## src/rtl/serial_adder_pkg.sv

```systemverilog
// Shared definitions for the bit-serial adder.
//   state_e   : controller state, 2-bit encoding (IDLE, RUN, DONE)
//   cnt_width : bit-counter width for a given operand width, never below 1
package serial_adder_pkg;

  typedef enum logic [1:0] {
    IDLE = 2'd0,
    RUN  = 2'd1,
    DONE = 2'd2
  } state_e;

  // $clog2(1) is 0, but the counter needs at least one bit to exist.
  function automatic int cnt_width(input int w);
    int r;
    r = $clog2(w);
    return (r < 1) ? 1 : r;
  endfunction

endpackage

```

## src/rtl/serial_adder_fulladder.sv

```systemverilog
// Single-bit full adder, reused as the arithmetic core of the serial adder.
// Ports:
//   carryIn  in  carry into this bit
//   in1      in  operand A bit
//   in2      in  operand B bit
//   out      out sum bit
//   carryOut out carry out of this bit
module FULLADDER (
  input  logic carryIn,
  input  logic in1,
  input  logic in2,
  output logic out,
  output logic carryOut
);

  assign out      = in1 ^ in2 ^ carryIn;
  assign carryOut = (in1 & in2) | (carryIn & (in1 ^ in2));

endmodule

```

## src/rtl/serial_adder.sv

```systemverilog
// Bit-serial WIDTH-bit adder: one full adder plus a carry flip-flop, one bit
// per clock, LSB first, under a start/busy/done handshake.
// Handshake: start is accepted on a rising edge only while the controller is
// in IDLE or DONE; that edge samples in1/in2/carryIn. busy is high for the
// WIDTH cycles of RUN; done is high for exactly one cycle afterwards, in the
// same cycle that out/carryOut first show the new result. start while busy is
// ignored.
// Ports:
//   clk       in   clock, rising edge
//   reset     in   synchronous active-high reset
//   start     in   operation request
//   in1, in2  in   WIDTH-bit operands
//   carryIn   in   initial carry
//   busy      out  high while adding
//   done      out  one-cycle completion pulse
//   out       out  sum of last completed addition
//   carryOut  out  final carry of last completed addition
module serial_adder
  import serial_adder_pkg::*;
#(
  parameter int WIDTH = 16
) (
  input  logic             clk,
  input  logic             reset,
  input  logic             start,
  input  logic [WIDTH-1:0] in1,
  input  logic [WIDTH-1:0] in2,
  input  logic             carryIn,
  output logic             busy,
  output logic             done,
  output logic [WIDTH-1:0] out,
  output logic             carryOut
);

  localparam int               CNT_W = cnt_width(WIDTH);
  localparam logic [CNT_W-1:0] LAST  = CNT_W'(WIDTH - 1);

  state_e           state_q, state_d;
  // a_q doubles as the sum shift register: each RUN edge consumes a_q[0] and
  // shifts the new sum bit in at the top, so after WIDTH edges it holds the sum.
  logic [WIDTH-1:0] a_q, a_d;
  logic [WIDTH-1:0] b_q, b_d;
  logic             c_q, c_d;
  logic [CNT_W-1:0] cnt_q, cnt_d;
  logic [WIDTH-1:0] out_q, out_d;
  logic             cout_q, cout_d;

  logic             fa_s;
  logic             fa_co;
  logic [WIDTH-1:0] a_shift;

  FULLADDER u_fa (
    .carryIn  (c_q),
    .in1      (a_q[0]),
    .in2      (b_q[0]),
    .out      (fa_s),
    .carryOut (fa_co)
  );

  generate
    if (WIDTH == 1) begin : g_w1
      assign a_shift = fa_s;
    end else begin : g_wn
      assign a_shift = {fa_s, a_q[WIDTH-1:1]};
    end
  endgenerate

  always_comb begin
    state_d = state_q;
    a_d     = a_q;
    b_d     = b_q;
    c_d     = c_q;
    cnt_d   = cnt_q;
    out_d   = out_q;
    cout_d  = cout_q;

    case (state_q)
      IDLE, DONE: begin
        if (start) begin
          a_d     = in1;
          b_d     = in2;
          c_d     = carryIn;
          cnt_d   = '0;
          state_d = RUN;
        end else begin
          state_d = IDLE;
        end
      end
      RUN: begin
        a_d   = a_shift;
        b_d   = b_q >> 1;
        c_d   = fa_co;
        cnt_d = cnt_q + CNT_W'(1);
        // Result registers move only here, so partial sums never reach out.
        if (cnt_q == LAST) begin
          out_d   = a_shift;
          cout_d  = fa_co;
          state_d = DONE;
        end
      end
      default: state_d = IDLE;
    endcase
  end

  always_ff @(posedge clk) begin
    if (reset) begin
      state_q <= IDLE;
      a_q     <= '0;
      b_q     <= '0;
      c_q     <= 1'b0;
      cnt_q   <= '0;
      out_q   <= '0;
      cout_q  <= 1'b0;
    end else begin
      state_q <= state_d;
      a_q     <= a_d;
      b_q     <= b_d;
      c_q     <= c_d;
      cnt_q   <= cnt_d;
      out_q   <= out_d;
      cout_q  <= cout_d;
    end
  end

  assign busy     = (state_q == RUN);
  assign done     = (state_q == DONE);
  assign out      = out_q;
  assign carryOut = cout_q;

endmodule

```

## config.mk

```make
export PLATFORM = ihp-sg13g2
export DESIGN_NAME = serial_adder
export DESIGN_NICKNAME = d
export VERILOG_FILES = /design/src/rtl/serial_adder_pkg.sv /design/src/rtl/serial_adder_fulladder.sv /design/src/rtl/serial_adder.sv
export SDC_FILE = /design/constraint.sdc
export NUM_CORES = 1
export LEC_CHECK = 0
export BUFFER_PORTS_ARGS = -buffer_cell sg13g2_buf_2
export CAP_MARGIN = 10
export CORE_MARGIN = 17
export CORE_UTILIZATION = 45
export DETAILED_ROUTE_END_ITERATION = 16
export GPL_ROUTABILITY_DRIVEN = 0
export PLACE_DENSITY = 0.77
export RECOVER_POWER = 100
export SYNTH_ARGS = -nofsm -noshare
export SYNTH_HDL_FRONTEND = slang
export SYNTH_SLANG_ARGS = --single-unit
```

## constraint.sdc

```tcl
create_clock -name clk -period 1.95 [get_ports clk]
set_input_delay 0.195 -clock clk [delete_from_list [all_inputs] [get_ports clk]]
set_output_delay 0.195 -clock clk [all_outputs]
set_load 0.05 [all_outputs]
```

## Yosys cells after proc, flatten, opt, wreduce, memory -nomap -nowiden

Cells that the tools add are included.

| storage, ports and cells | value |
|---|---|
| register bits | 56 |
| input port bits | 36 |
| output and inout port bits | 19 |

| cells by class | value |
|---|---|
| add/subtract/negate cells | 1 |
| equality and inequality tests | 5 |
| muxes and demuxes | 11 |
| bitwise operators | 5 |
| reduce and logical (&&, ||, !) cells | 5 |

Operator list:

| operator | count |
|---|---|
| $pmux 16 s2 | 2 |
| $mux 16 | 2 |
| $pmux 4 s2 | 1 |
| $add 4x1->4 const B | 1 |
| $eq 4x4->1 const B | 1 |
| $mux 4 | 1 |
| $pmux 2 s2 | 1 |
| $reduce_and 2->1 | 2 |
| $and 1x1->1 | 2 |
| $eq 2x1->1 const B | 1 |
| $eq 2x2->1 const B | 1 |
| $logic_not 2->1 | 1 |
| $mux 1 | 2 |
| $mux 2 | 1 |
| $ne 2x1->1 const B | 1 |
| $ne 2x2->1 const B | 1 |
| $pmux 1 s2 | 1 |
| $reduce_bool 2->1 | 1 |
| $reduce_or 2->1 | 1 |
| $xor 1x1->1 | 2 |
| $or 1x1->1 | 1 |

## Depth between registers and ports, before layout

Gate-level depths: netlist of the first run.

| depth | value |
|---|---|
| depth after elaboration | 4 |
| gate-level depth with buffers | 8 |
| mapped depth without buffers | 5 |

## By module

From an unflattened synthesis of the first run, not the netlist that was laid out.

| second synthesis, totals | value |
|---|---|
| cell total of the unflattened synthesis | 289 |
| area, all modules | 5178.3 um^2 |

Modules (own cells, without submodules):

| module | times used | cells an instance | area an instance (um^2) | sequential area each (um^2) |
|---|---|---|---|---|
| serial_adder | 1 | 284 | 5125.6 | 2743.4 |
| FULLADDER | 1 | 5 | 52.6 | 0.0 |

## Least setup slack after synthesis of the first run

OpenSTA, ideal clock, no wires.

| timing | value |
|---|---|
| path type | register to register |
| from | reg state_q[1] |
| to | reg c_q |
| library setup time | 127 ps |
| arrival time | 759 ps |
| required time | 1823 ps |
| path slack | 1064 ps |
| cell stages (with the launch flop) | 8 |
| buffers on the path | 3 |
| clock period less this slack | 886 ps |
| cell sequence | dfrbpq_1 -> nand2b_2 -> buf_8 -> inv_8 -> buf_8 -> buf_2 -> nand2_1 -> a21oi_1 |

| on the way | value |
|---|---|
| elaborated cells between the ends (all ways) | 8 |

RTL lines:

| item | RTL line | RTL |
|---|---|---|
| start: declaration | serial_adder.sv:38 | `state_e state_q, state_d;` |
| start signal: assignment | serial_adder.sv:115 | `state_q <= state_d;` |
| $eq 2x1->1 * | - |  |
| via busy | serial_adder.sv:29 | `output logic busy,` |
| $reduce_bool 2->1 (no line) | - |  |
| $reduce_and 2->1 (no line) | - |  |
| end signal: assignment | serial_adder.sv:110 | `c_q <= 1'b0;` |
| end signal: assignment | serial_adder.sv:118 | `c_q <= c_d;` |
| end: declaration | serial_adder.sv:43 | `logic c_q, c_d;` |

Mark *: on every way through the listed nets, which the timed path passes. The rest lies on a longest branch.
A chain may end at the register's enable or synchronous reset.

## Worst setup path after layout of the first run

| timing | value |
|---|---|
| from | reg state_q[1] |
| to | out busy |

| on the way | value |
|---|---|
| longest elaborated chain between the ends | 1 |

RTL lines:

| item | RTL line | RTL |
|---|---|---|
| $eq 2x1->1 | serial_adder.sv:125 | `assign busy = (state_q == RUN);` |
| end: declaration | serial_adder.sv:29 |  |

No other way between the ends.

==> results of run 1 <==
-- cell usage in the layout (no fill, tap or decap) --
| cell | instances |
|---|---|
| nand2b_1 | 1 |
| mux2_1 | 31 |
| nand2_2 | 7 |
| nand3b_1 | 2 |
| nor3_1 | 31 |
| nand3_1 | 1 |
| inv_8 | 1 |
| o21ai_1 | 2 |
| tiehi | 56 |
| buf_2 | 36 |
| a21oi_2 | 9 |
| buf_4 | 9 |
| and3_1 | 1 |
| nand2_1 | 29 |
| and3_2 | 1 |
| xnor2_1 | 3 |
| nor2b_1 | 2 |
| dfrbpq_1 | 56 |
| a22oi_1 | 3 |
| buf_1 | 46 |
| nor2_1 | 73 |
| a21oi_1 | 14 |
-- critical path: cells and delay by family (launching register included) --
kind | cells | cell delay (ns)
buf+inv | 5 | 0.69
flops | 1 | 0.18
simple gates | 1 | 0.27
-- final timing paths --
check / from / to / slack [ns] / cells after the start
min: reset / b_q[15]$_SDFFE_PP0P_ / 0.13 / 2
max: state_q[1]$_SDFFE_PP0P_ / busy / 0.37 / 6
max reg2reg: state_q[1]$_SDFFE_PP0P_ / cnt_q[1]$_SDFFE_PP0P_ / 0.49 / 8
min reg2reg: out[5]$_SDFFE_PP0P_ / out[5]$_SDFFE_PP0P_ / 0.30 / 2
-- flip-flops by register name (all words and copies together), names as in the netlist --
| name | count |
|---|---|
| state_q | 2 |
| cnt_q | 4 |
| a_q | 16 |
| out | 16 |
| c_q | 1 |
| carryOut | 1 |
| b_q | 16 |
-- cell type report --
cell class | instances | area, um2 | area share
sequential | 56 | 2740 | 0.453
multi-input combinational | 210 | 2100 | 0.347
timing repair buffer | 82 | 660 | 0.109
tie | 56 | 406 | 0.0671
clock buffer | 9 | 131 | 0.0216
inverter | 1 | 18.1 | 0.00299
-- routing by layer --
| layer | vias to the layer above | wire (um) |
|---|---|---|
| Metal1 | 1195 | - |
| Metal2 | 917 | 4950 |
| Metal3 | 27 | 3680 |
| Metal4 | 2 | 139 |
| Metal5 | - | 2 |
-- power groups by stage --
| stage | logic, mW | clock network, mW | registers (mW) |
|---|---|---|---|
| floorplan | 0.189 | 0 | 1.68 |
| global placement | 0.226 | 0 | 1.68 |
| detailed placement | 0.232 | 0 | 1.69 |
| CTS | 0.233 | 0.415 | 1.66 |
| global route | 0.260 | 0.453 | 1.67 |
| finish | 0.233 | 0.400 | 1.66 |
-- cell families after synthesis --
group,Yosys count,share of synthesized area
AOI/OAI and AO/OA,28,0.0600
buffers and inverters,23,0.0670
DFF,56,0.525
muxes,31,0.108
and+or+nand+nor,148,0.231
other,1,0.00139
xor gates and xnor gates,3,0.00833
-- per-stage QoR --
step | instance area, um2 | hold slack, ns | utilization | power (mW) | std cells
floorplan | 5620 | 0.282 | - | 1.86 | 345
global placement | 5990 | 0.287 | 0.529 | 1.91 | 405
detailed placement | 5990 | 0.295 | 0.529 | 1.92 | 405
CTS | 6130 | 0.134 | 0.541 | 2.31 | 414
global route | 6060 | 0.126 | 0.535 | 2.38 | 414
finish | 6060 | 0.132 | 0.535 | 2.30 | 414
==> results.md, run 1 <==
- Post-synth top cells: nor2_1, dfrbpq_1, mux2_1, nor3_1, nand2_1
- Layout filler cell count: 659
- Initial antenna violation count: 0
- Htree depth: 3
- Max-fanout violation count: 0
- Pwr per Cell Area: 379 nW/um2
- Hold buffer count at CTS: 0
- FMAX: 632 MHz
- Cell row count: 28
- Synth-to-layout area growth: 15.9%
- Routed Antenna Nets: 0
- GRT overflow: 0
- Actual slew at the worst max-slew pin: 0.307 ns
- Clock period minus worst slack: 1.58 ns
- Setup CP Type: reg2out
- Critical Path Fanout Max: 8
- Detailed-route DRC error count: 0
- Total negative slack: 0 ns
- Sw Pwr: 382 uW
- Pin count of the biggest net entering global routing: 9
- Die Ht: 142 um
- Yosys warning count: 1
- Worst setup EP type: output pin
- Sequential share of power: 0.725
- LEAKAGE: about 350 nW
- Final Max Slew Viols: 0
- Top_reg_cell synth: dfrbpq_1
- Top-count cell post-synth: nor2_1
- Peak supply drop: 5260 uV
- Fin worst setup slack: 0.367 ns
- Worst path required time: 1.75 ns
- Synth top area share: 0.525
- Mapped Cells: 290
- Outcome: finished, final reports clean
- Post-CTS Resized: 0
- Worst-Skew Late Latency: 0.23 ns
- Synth cell types: 25
- Via count: ~2100
- Final WL: between 8000 and 9000 um
- Initial Util: 0.461
- Share of layout cells above drive strength 1: 0.152
- Worst Path Arrival: 1.39 ns
- I/O pin cnt: 55
- GRT Util Overall: 0.0618
- Vias in the first global route: 2310
- Unrepaired setup endpoints after global routing: false
- Slew HR: 0.877
- Clock slew at reported path FFs: 0.05 ns
- CP cell instances: nand2b_1 -> inv_8 -> buf_1 -> buf_1 -> buf_1 -> buf_2
- Pint: between 1.5 and 2 mW
- Worst min-delay path class: in2reg
- GRT busiest layer: Metal2
- Clk sink count: 56
- ANT cells: 0
- CP most frequent cell: buf_1
- GRT Metal4 Usage: 0
- DR vias/cell: 5.17
- CP max-delay cell: nand2b_1
- Synth area leaders: dfrbpq_1, mux2_1, nor2_1
- CTS buffer count: 9
- Die area: 20100 um2
- Maxcap violations: 0
- Final period util: 0.812
- WL/cell: 21.2 um
- Final hold viol count: 0
- Combinational power share: 0.101
- Post-synthesis register bit count: between 50 and 60
- Sequential-to-total area share from yosys stat: 0.525
- Clock buffer depth: 2
- Metal3 Usage GRT: 0.0915
- Postcts setup bufs: 0
- Root Buffer: buf_4
- Core area: around 11000 um2
- DR pass1 iterations: 4
- Pre-CTS setup slack: 0.612 ns
- CTS tree: built
- CP startpoint kind: flop
- Number of well taps: 0
- Initial DRC Count: roughly 130
- Post-Synthesis Cell Area: about 5200 um2
- Die X-Extent: 142 um
- Skew final: 0.00341 ns
- Slowest stage delay, CP: 0.27 ns
- Syn_area_per_cell: 18.0 um2
- Clk pwr share: 0.174
- Synth area leader: dfrbpq_1
- I/O Buffers: 54
- Dpl hpwl: 6990 um
- Setup Viol. Count Final: 0
- First-pass GRT wire length: ~14000 um
- Nets: 452
- Switching Fraction: 0.166
- GR Util Metal2: 0.164
Note: power is estimated with default switching activity, not from simulation.
==> inputs of run 2 (changes only) <==
==> constraint.sdc (replaced) <==
create_clock -name clk -period 1.7 [get_ports clk]
set_input_delay 0.17 -clock clk [delete_from_list [all_inputs] [get_ports clk]]
set_output_delay 0.17 -clock clk [all_outputs]
set_load 0.05 [all_outputs]
==> run 2 against run 1 <==
  * Critical path depth is the same
  * Clock skew increased by 0.0013 ns
  * Hold slack got worse by 0.015 ns
  * Final area hardly changed
  * Total power is 15% higher
  * Sequential power is 15% higher
  * Via count shrank 0.42%
  * Wire length grew 2.8%
  * Non-clock buffer count is the same
  * Combinational power rose by 16%
  * Critical path type is now reg2reg
  * Largest power group unchanged
  * Highest routed layer is now Metal4
==> results.md, run 2 (same netlist as run 1, synthesis figures left out) <==
- Dpl hpwl: 7180 um
- Actual slew at the worst max-slew pin: 0.359 ns
- CTS tree: built
- Core area: 11300 um2
- FMAX: 761 MHz
- Synth-to-layout area growth: 15.8%
- GRT overflow: 0
- Worst path required time: around 1.8 ns
- WL/cell: around 22 um
- Pin count of the biggest net entering global routing: 9
- Most frequent cells in the layout: nor2_1, dfrbpq_1, tiehi
- Hold_ws: ~0.12 ns
- LEAKAGE: 347 nW
- I/O Buffers: 54
- Worst-Skew Late Latency: around 0.23 ns
- Worst Path Arrival: 1.42 ns
- Clock slew at reported path FFs: 0.05 ns
- Initial DRC Count: 125
- Worst setup EP type: flop
- Final hold viol count: 0
- Maxcap violations: 0
- Skew final: 0.00476 ns
- First-pass GRT wire length: about 14000 um
- Critical Path Fanout Max: 8
- Die area: 20100 um2
- ANT cells: 0
- Commonest non-fill, non-tap cell in the layout: nor2_1
- DR vias/cell: 5.15
- Dpl cell area: ~6000 um2
- Final WL: 9020 um
- Unrepaired setup endpoints after global routing: false
- Detailed-route DRC error count: 0
- Post-CTS Resized: 0
- GRT Util Overall: 0.0643
- Vias in the first global route: 2286
- Setup Viol. Count Final: 0
- Peak supply drop: around 4500 uV
- CP startpoint kind: flop
- Root Buffer: buf_4
- Outcome: finished, final reports clean
- Die X-Extent: 142 um
- Initial antenna violation count: 0
- Worst min-delay path class: in2reg
- Postcts setup bufs: 0
- Clock buffer depth: 2
- Max-fanout violation count: 0
- Nets: 452
- Hold buffer count at CTS: 0
- CTS buffer count: 9
- Final core occ: 0.534
- R2r setup slk: a little under 0.4 ns
- Inst Count DP: 405
- Routed Metal3 length: 3660 um
- Slew HR: 0.857
- Clk sink count: 56
- Initial Util: 0.461
- Post-route cell area: 6050 um2
- Routed Antenna Nets: 0
- I/O pin cnt: 55
- Htree depth: 3
- Clock period minus worst slack: 1.31 ns
- DR pass1 iterations: 4
- Metal4 wire len: 112 um
- Setup CP Type: reg2reg
- Cell row count: 28
- Pwr per Cell Area: 436 nW/um2
- DRT Metal2 WL: 5250 um
- Final period util: 0.772
- Final Max Slew Viols: 0
- Share of layout cells above drive strength 1: 0.150
- Die Ht: 142 um
- Number of well taps: 0
- Total negative slack: 0 ns
- Via count: 2132
- Post-Layout Cell Count: 414
## run 2: cell count changes in the layout (fill, tap and decap cells not counted)
cell,change
a21oi_1,+1
a21oi_2,-1
## run 2: critical path: stages (launching register included)
cell,delay (ns)
dfrbpq_1,0.21
nand2b_1,0.23
inv_8,0.06
nand3_1,0.32
buf_1,0.23
nand2_1,0.07
a21oi_1,0.08
## run 2: per-layer routing
metal	GRT usage	share of wire	up-vias
Metal4	0	0.012	0
Metal5	0	0	-
Metal3	0.0926	0.41	20
Metal2	0.174	0.58	912
Metal1	-	-	1200
## run 2: layout make-up
class | count | area, um2
multi-input combinational | 210 | 2090
tie | 56 | 406
fill | 678 | 5280
clock buffer | 9 | 131
inverter | 1 | 18.1
timing repair buffer | 82 | 660
sequential | 56 | 2740
## run 2: path summary, 6_finish.rpt
kind,from,endpoint,cells after the start
max,state_q[0]$_SDFFE_PP0P_,out[4]$_SDFFE_PP0P_,6
min,reset,b_q[10]$_SDFFE_PP0P_,2
max reg2reg,state_q[0]$_SDFFE_PP0P_,out[4]$_SDFFE_PP0P_,6
min reg2reg,out[14]$_SDFFE_PP0P_,out[14]$_SDFFE_PP0P_,2
## run 2: power breakdown
part	switching (mW)	internal, mW	total [mW]
Combinational	0.142	0.128	0.270
Clock	0.267	0.195	0.462
Sequential	0.0359	1.87	1.91
Total	0.445	2.20	2.64
## run 2: through the flow
step | total power, mW | worst slack (ns)
after floorplan | 2.14 | 0.814
after global placement | 2.19 | 0.460
after detailed placement | 2.20 | 0.423
after CTS | 2.66 | 0.424
after global routing | 2.74 | 0.216
final | 2.64 | 0.387
==> inputs of run 3 (changes only) <==
==> constraint.sdc (replaced) <==
create_clock -name clk -period 1.35 [get_ports clk]
set_input_delay 0.135 -clock clk [delete_from_list [all_inputs] [get_ports clk]]
set_output_delay 0.135 -clock clk [all_outputs]
set_load 0.05 [all_outputs]
==> run 3 against run 2 <==
  * Wire length down 2.5%
  * Largest power group unchanged
  * Core utilization up 0.35 points
  * Critical path depth unchanged
  * Die area unchanged
  * Final area up 0.66%
==> results.md, run 3 (same netlist as run 1, synthesis figures left out) <==
- Root Buffer: buf_4
- Final Max Slew Viols: 0
- CP max-delay cell: buf_1
- Slowest stage delay, CP: 0.25 ns
- Via count: ~2200
- Die area: ~20000 um2
- Skew final: 0.00414 ns
- Final period util: 0.863
- Worst Path Arrival: 1.28 ns
- Share of layout cells above drive strength 1: 0.153
- CTS buffer count: 9
- Routed Antenna Nets: 0
- FMAX: 858 MHz
- Clk sink count: 56
- Initial Util: 0.461
- Total negative slack: 0 ns
- CTS tree: built
- CP startpoint kind: flop
- Maxcap violations: 0
- Worst min-delay path class: in2reg
- Vias in the first global route: 2220
- Final WL: 8800 um
- Htree depth: 3
- I/O Buffers: 54
- Post-CTS Resized: 0
- Die Ht: approximately 140 um
- Critical Path Fanout Max: 8
- Layout filler cell count: 669
- Pre-CTS setup slack: between 0.2 and 0.25 ns
- Cell row count: 28
- Post-route cell area: 6090 um2
- I/O pin cnt: 55
- Dpl hpwl: between 7000 and 8000 um
- Buf+Inv Stages, Crit Path: 2
- Nets: 456
- LEAKAGE: 345 nW
- Outcome: finished, final reports clean
- Peak supply drop: between 8000 and 9000 uV
- Setup Viol. Count Final: 0
- First-pass GRT wire length: 14300 um
- ANT cells: 0
- Clock buffer depth: 2
- Number of well taps: 0
- GRT Util Overall: 0.0636
- CP cell instances: nor2b_1 -> buf_1 -> buf_1 -> mux2_1 -> nor2_1 -> nor3_1
- Initial DRC Count: approximately 140
- Worst setup EP type: flop
- WL/cell: 21.1 um
- DR vias/cell: 5.17
- Final hold viol count: 0
- Setup CP Type: reg2reg
- Slew HR: 0.900
- Most frequent cells in the layout: nor2_1, dfrbpq_1, tiehi
- Dpl cell area: ~6000 um2
- Hold buffer count at CTS: 0
- Pin count of the biggest net entering global routing: 9
- Unrepaired setup endpoints after global routing: false
- Clock period minus worst slack: 1.17 ns
- Fin worst setup slack: 0.185 ns
- Pwr per Cell Area: 545 nW/um2
- Worst path required time: 1.47 ns
- Synth-to-layout area growth: 16.6%
- CP most frequent cell: buf_1
- Worst-Skew Late Latency: 0.23 ns
- DR pass1 iterations: 4
- Detailed-route DRC error count: 0
- Crit path max-delay family: buffers and inverters
- Actual slew at the worst max-slew pin: 0.250 ns
- Clock slew at reported path FFs: 0.05 ns
- Postcts setup bufs: 0
- Die X-Extent: 142 um
- Core area: 11300 um2
- Commonest non-fill, non-tap cell in the layout: nor2_1
- Initial antenna violation count: 0
- Max-fanout violation count: 0
- GRT overflow: 0
-- run 3: layout make-up --
| class | instances | area (um2) | share of cell area |
|---|---|---|---|
| Tie cell | 56 | 406 | 0.0667 |
| Clock buffer | 9 | 131 | 0.0214 |
| Timing Repair Buffer | 86 | 700 | 0.115 |
| Multi-Input combinational cell | 210 | 2090 | 0.344 |
| Inverter | 1 | 18.1 | 0.00298 |
| Sequential cell | 56 | 2740 | 0.450 |
-- run 3: worst register-to-register path, stage delays in order, from the launching register on --
cell and delay (ns):
dfrbpq_1 0.20, nor2b_1 0.07, buf_1 0.20, buf_1 0.25, mux2_1 0.22, nor2_1 0.07, nor3_1 0.04
-- run 3: per-layer routing --
metal   wire (um)  up-vias  global-route usage
Metal5          6        -                   0
Metal3       3610       31              0.0897
Metal1          -     1210                   -
Metal4        162        2                   0
Metal2       5030      919               0.175
-- run 3: path summary, 6_finish.rpt --
kind,startpoint,endpoint,slack (ns),cells after the start
worst max register to register,state_q[0]$_SDFFE_PP0P_,b_q[9]$_SDFFE_PP0P_,0.18,6
worst min register to register,out[6]$_SDFFE_PP0P_,out[6]$_SDFFE_PP0P_,0.30,2
worst max-delay path,state_q[0]$_SDFFE_PP0P_,b_q[9]$_SDFFE_PP0P_,0.18,6
worst min-delay path,in2[15],b_q[15]$_SDFFE_PP0P_,0.1,3
-- run 3: power breakdown --
group	internal, mW	total, mW	switching (mW)
logic	0.164	0.338	0.174
clock network	0.246	0.577	0.331
registers	2.36	2.40	0.0457
-- run 3: per-stage QoR --
stage	hold slack [ns]	total power [mW]	utilization	std cells
floorplan	0.263	2.69	-	345
global placement	0.286	2.76	0.532	409
detailed placement	0.290	2.77	0.532	409
CTS	0.0819	3.36	0.544	418
global route	0.0759	3.46	0.538	418
finish	0.0996	3.32	0.538	418
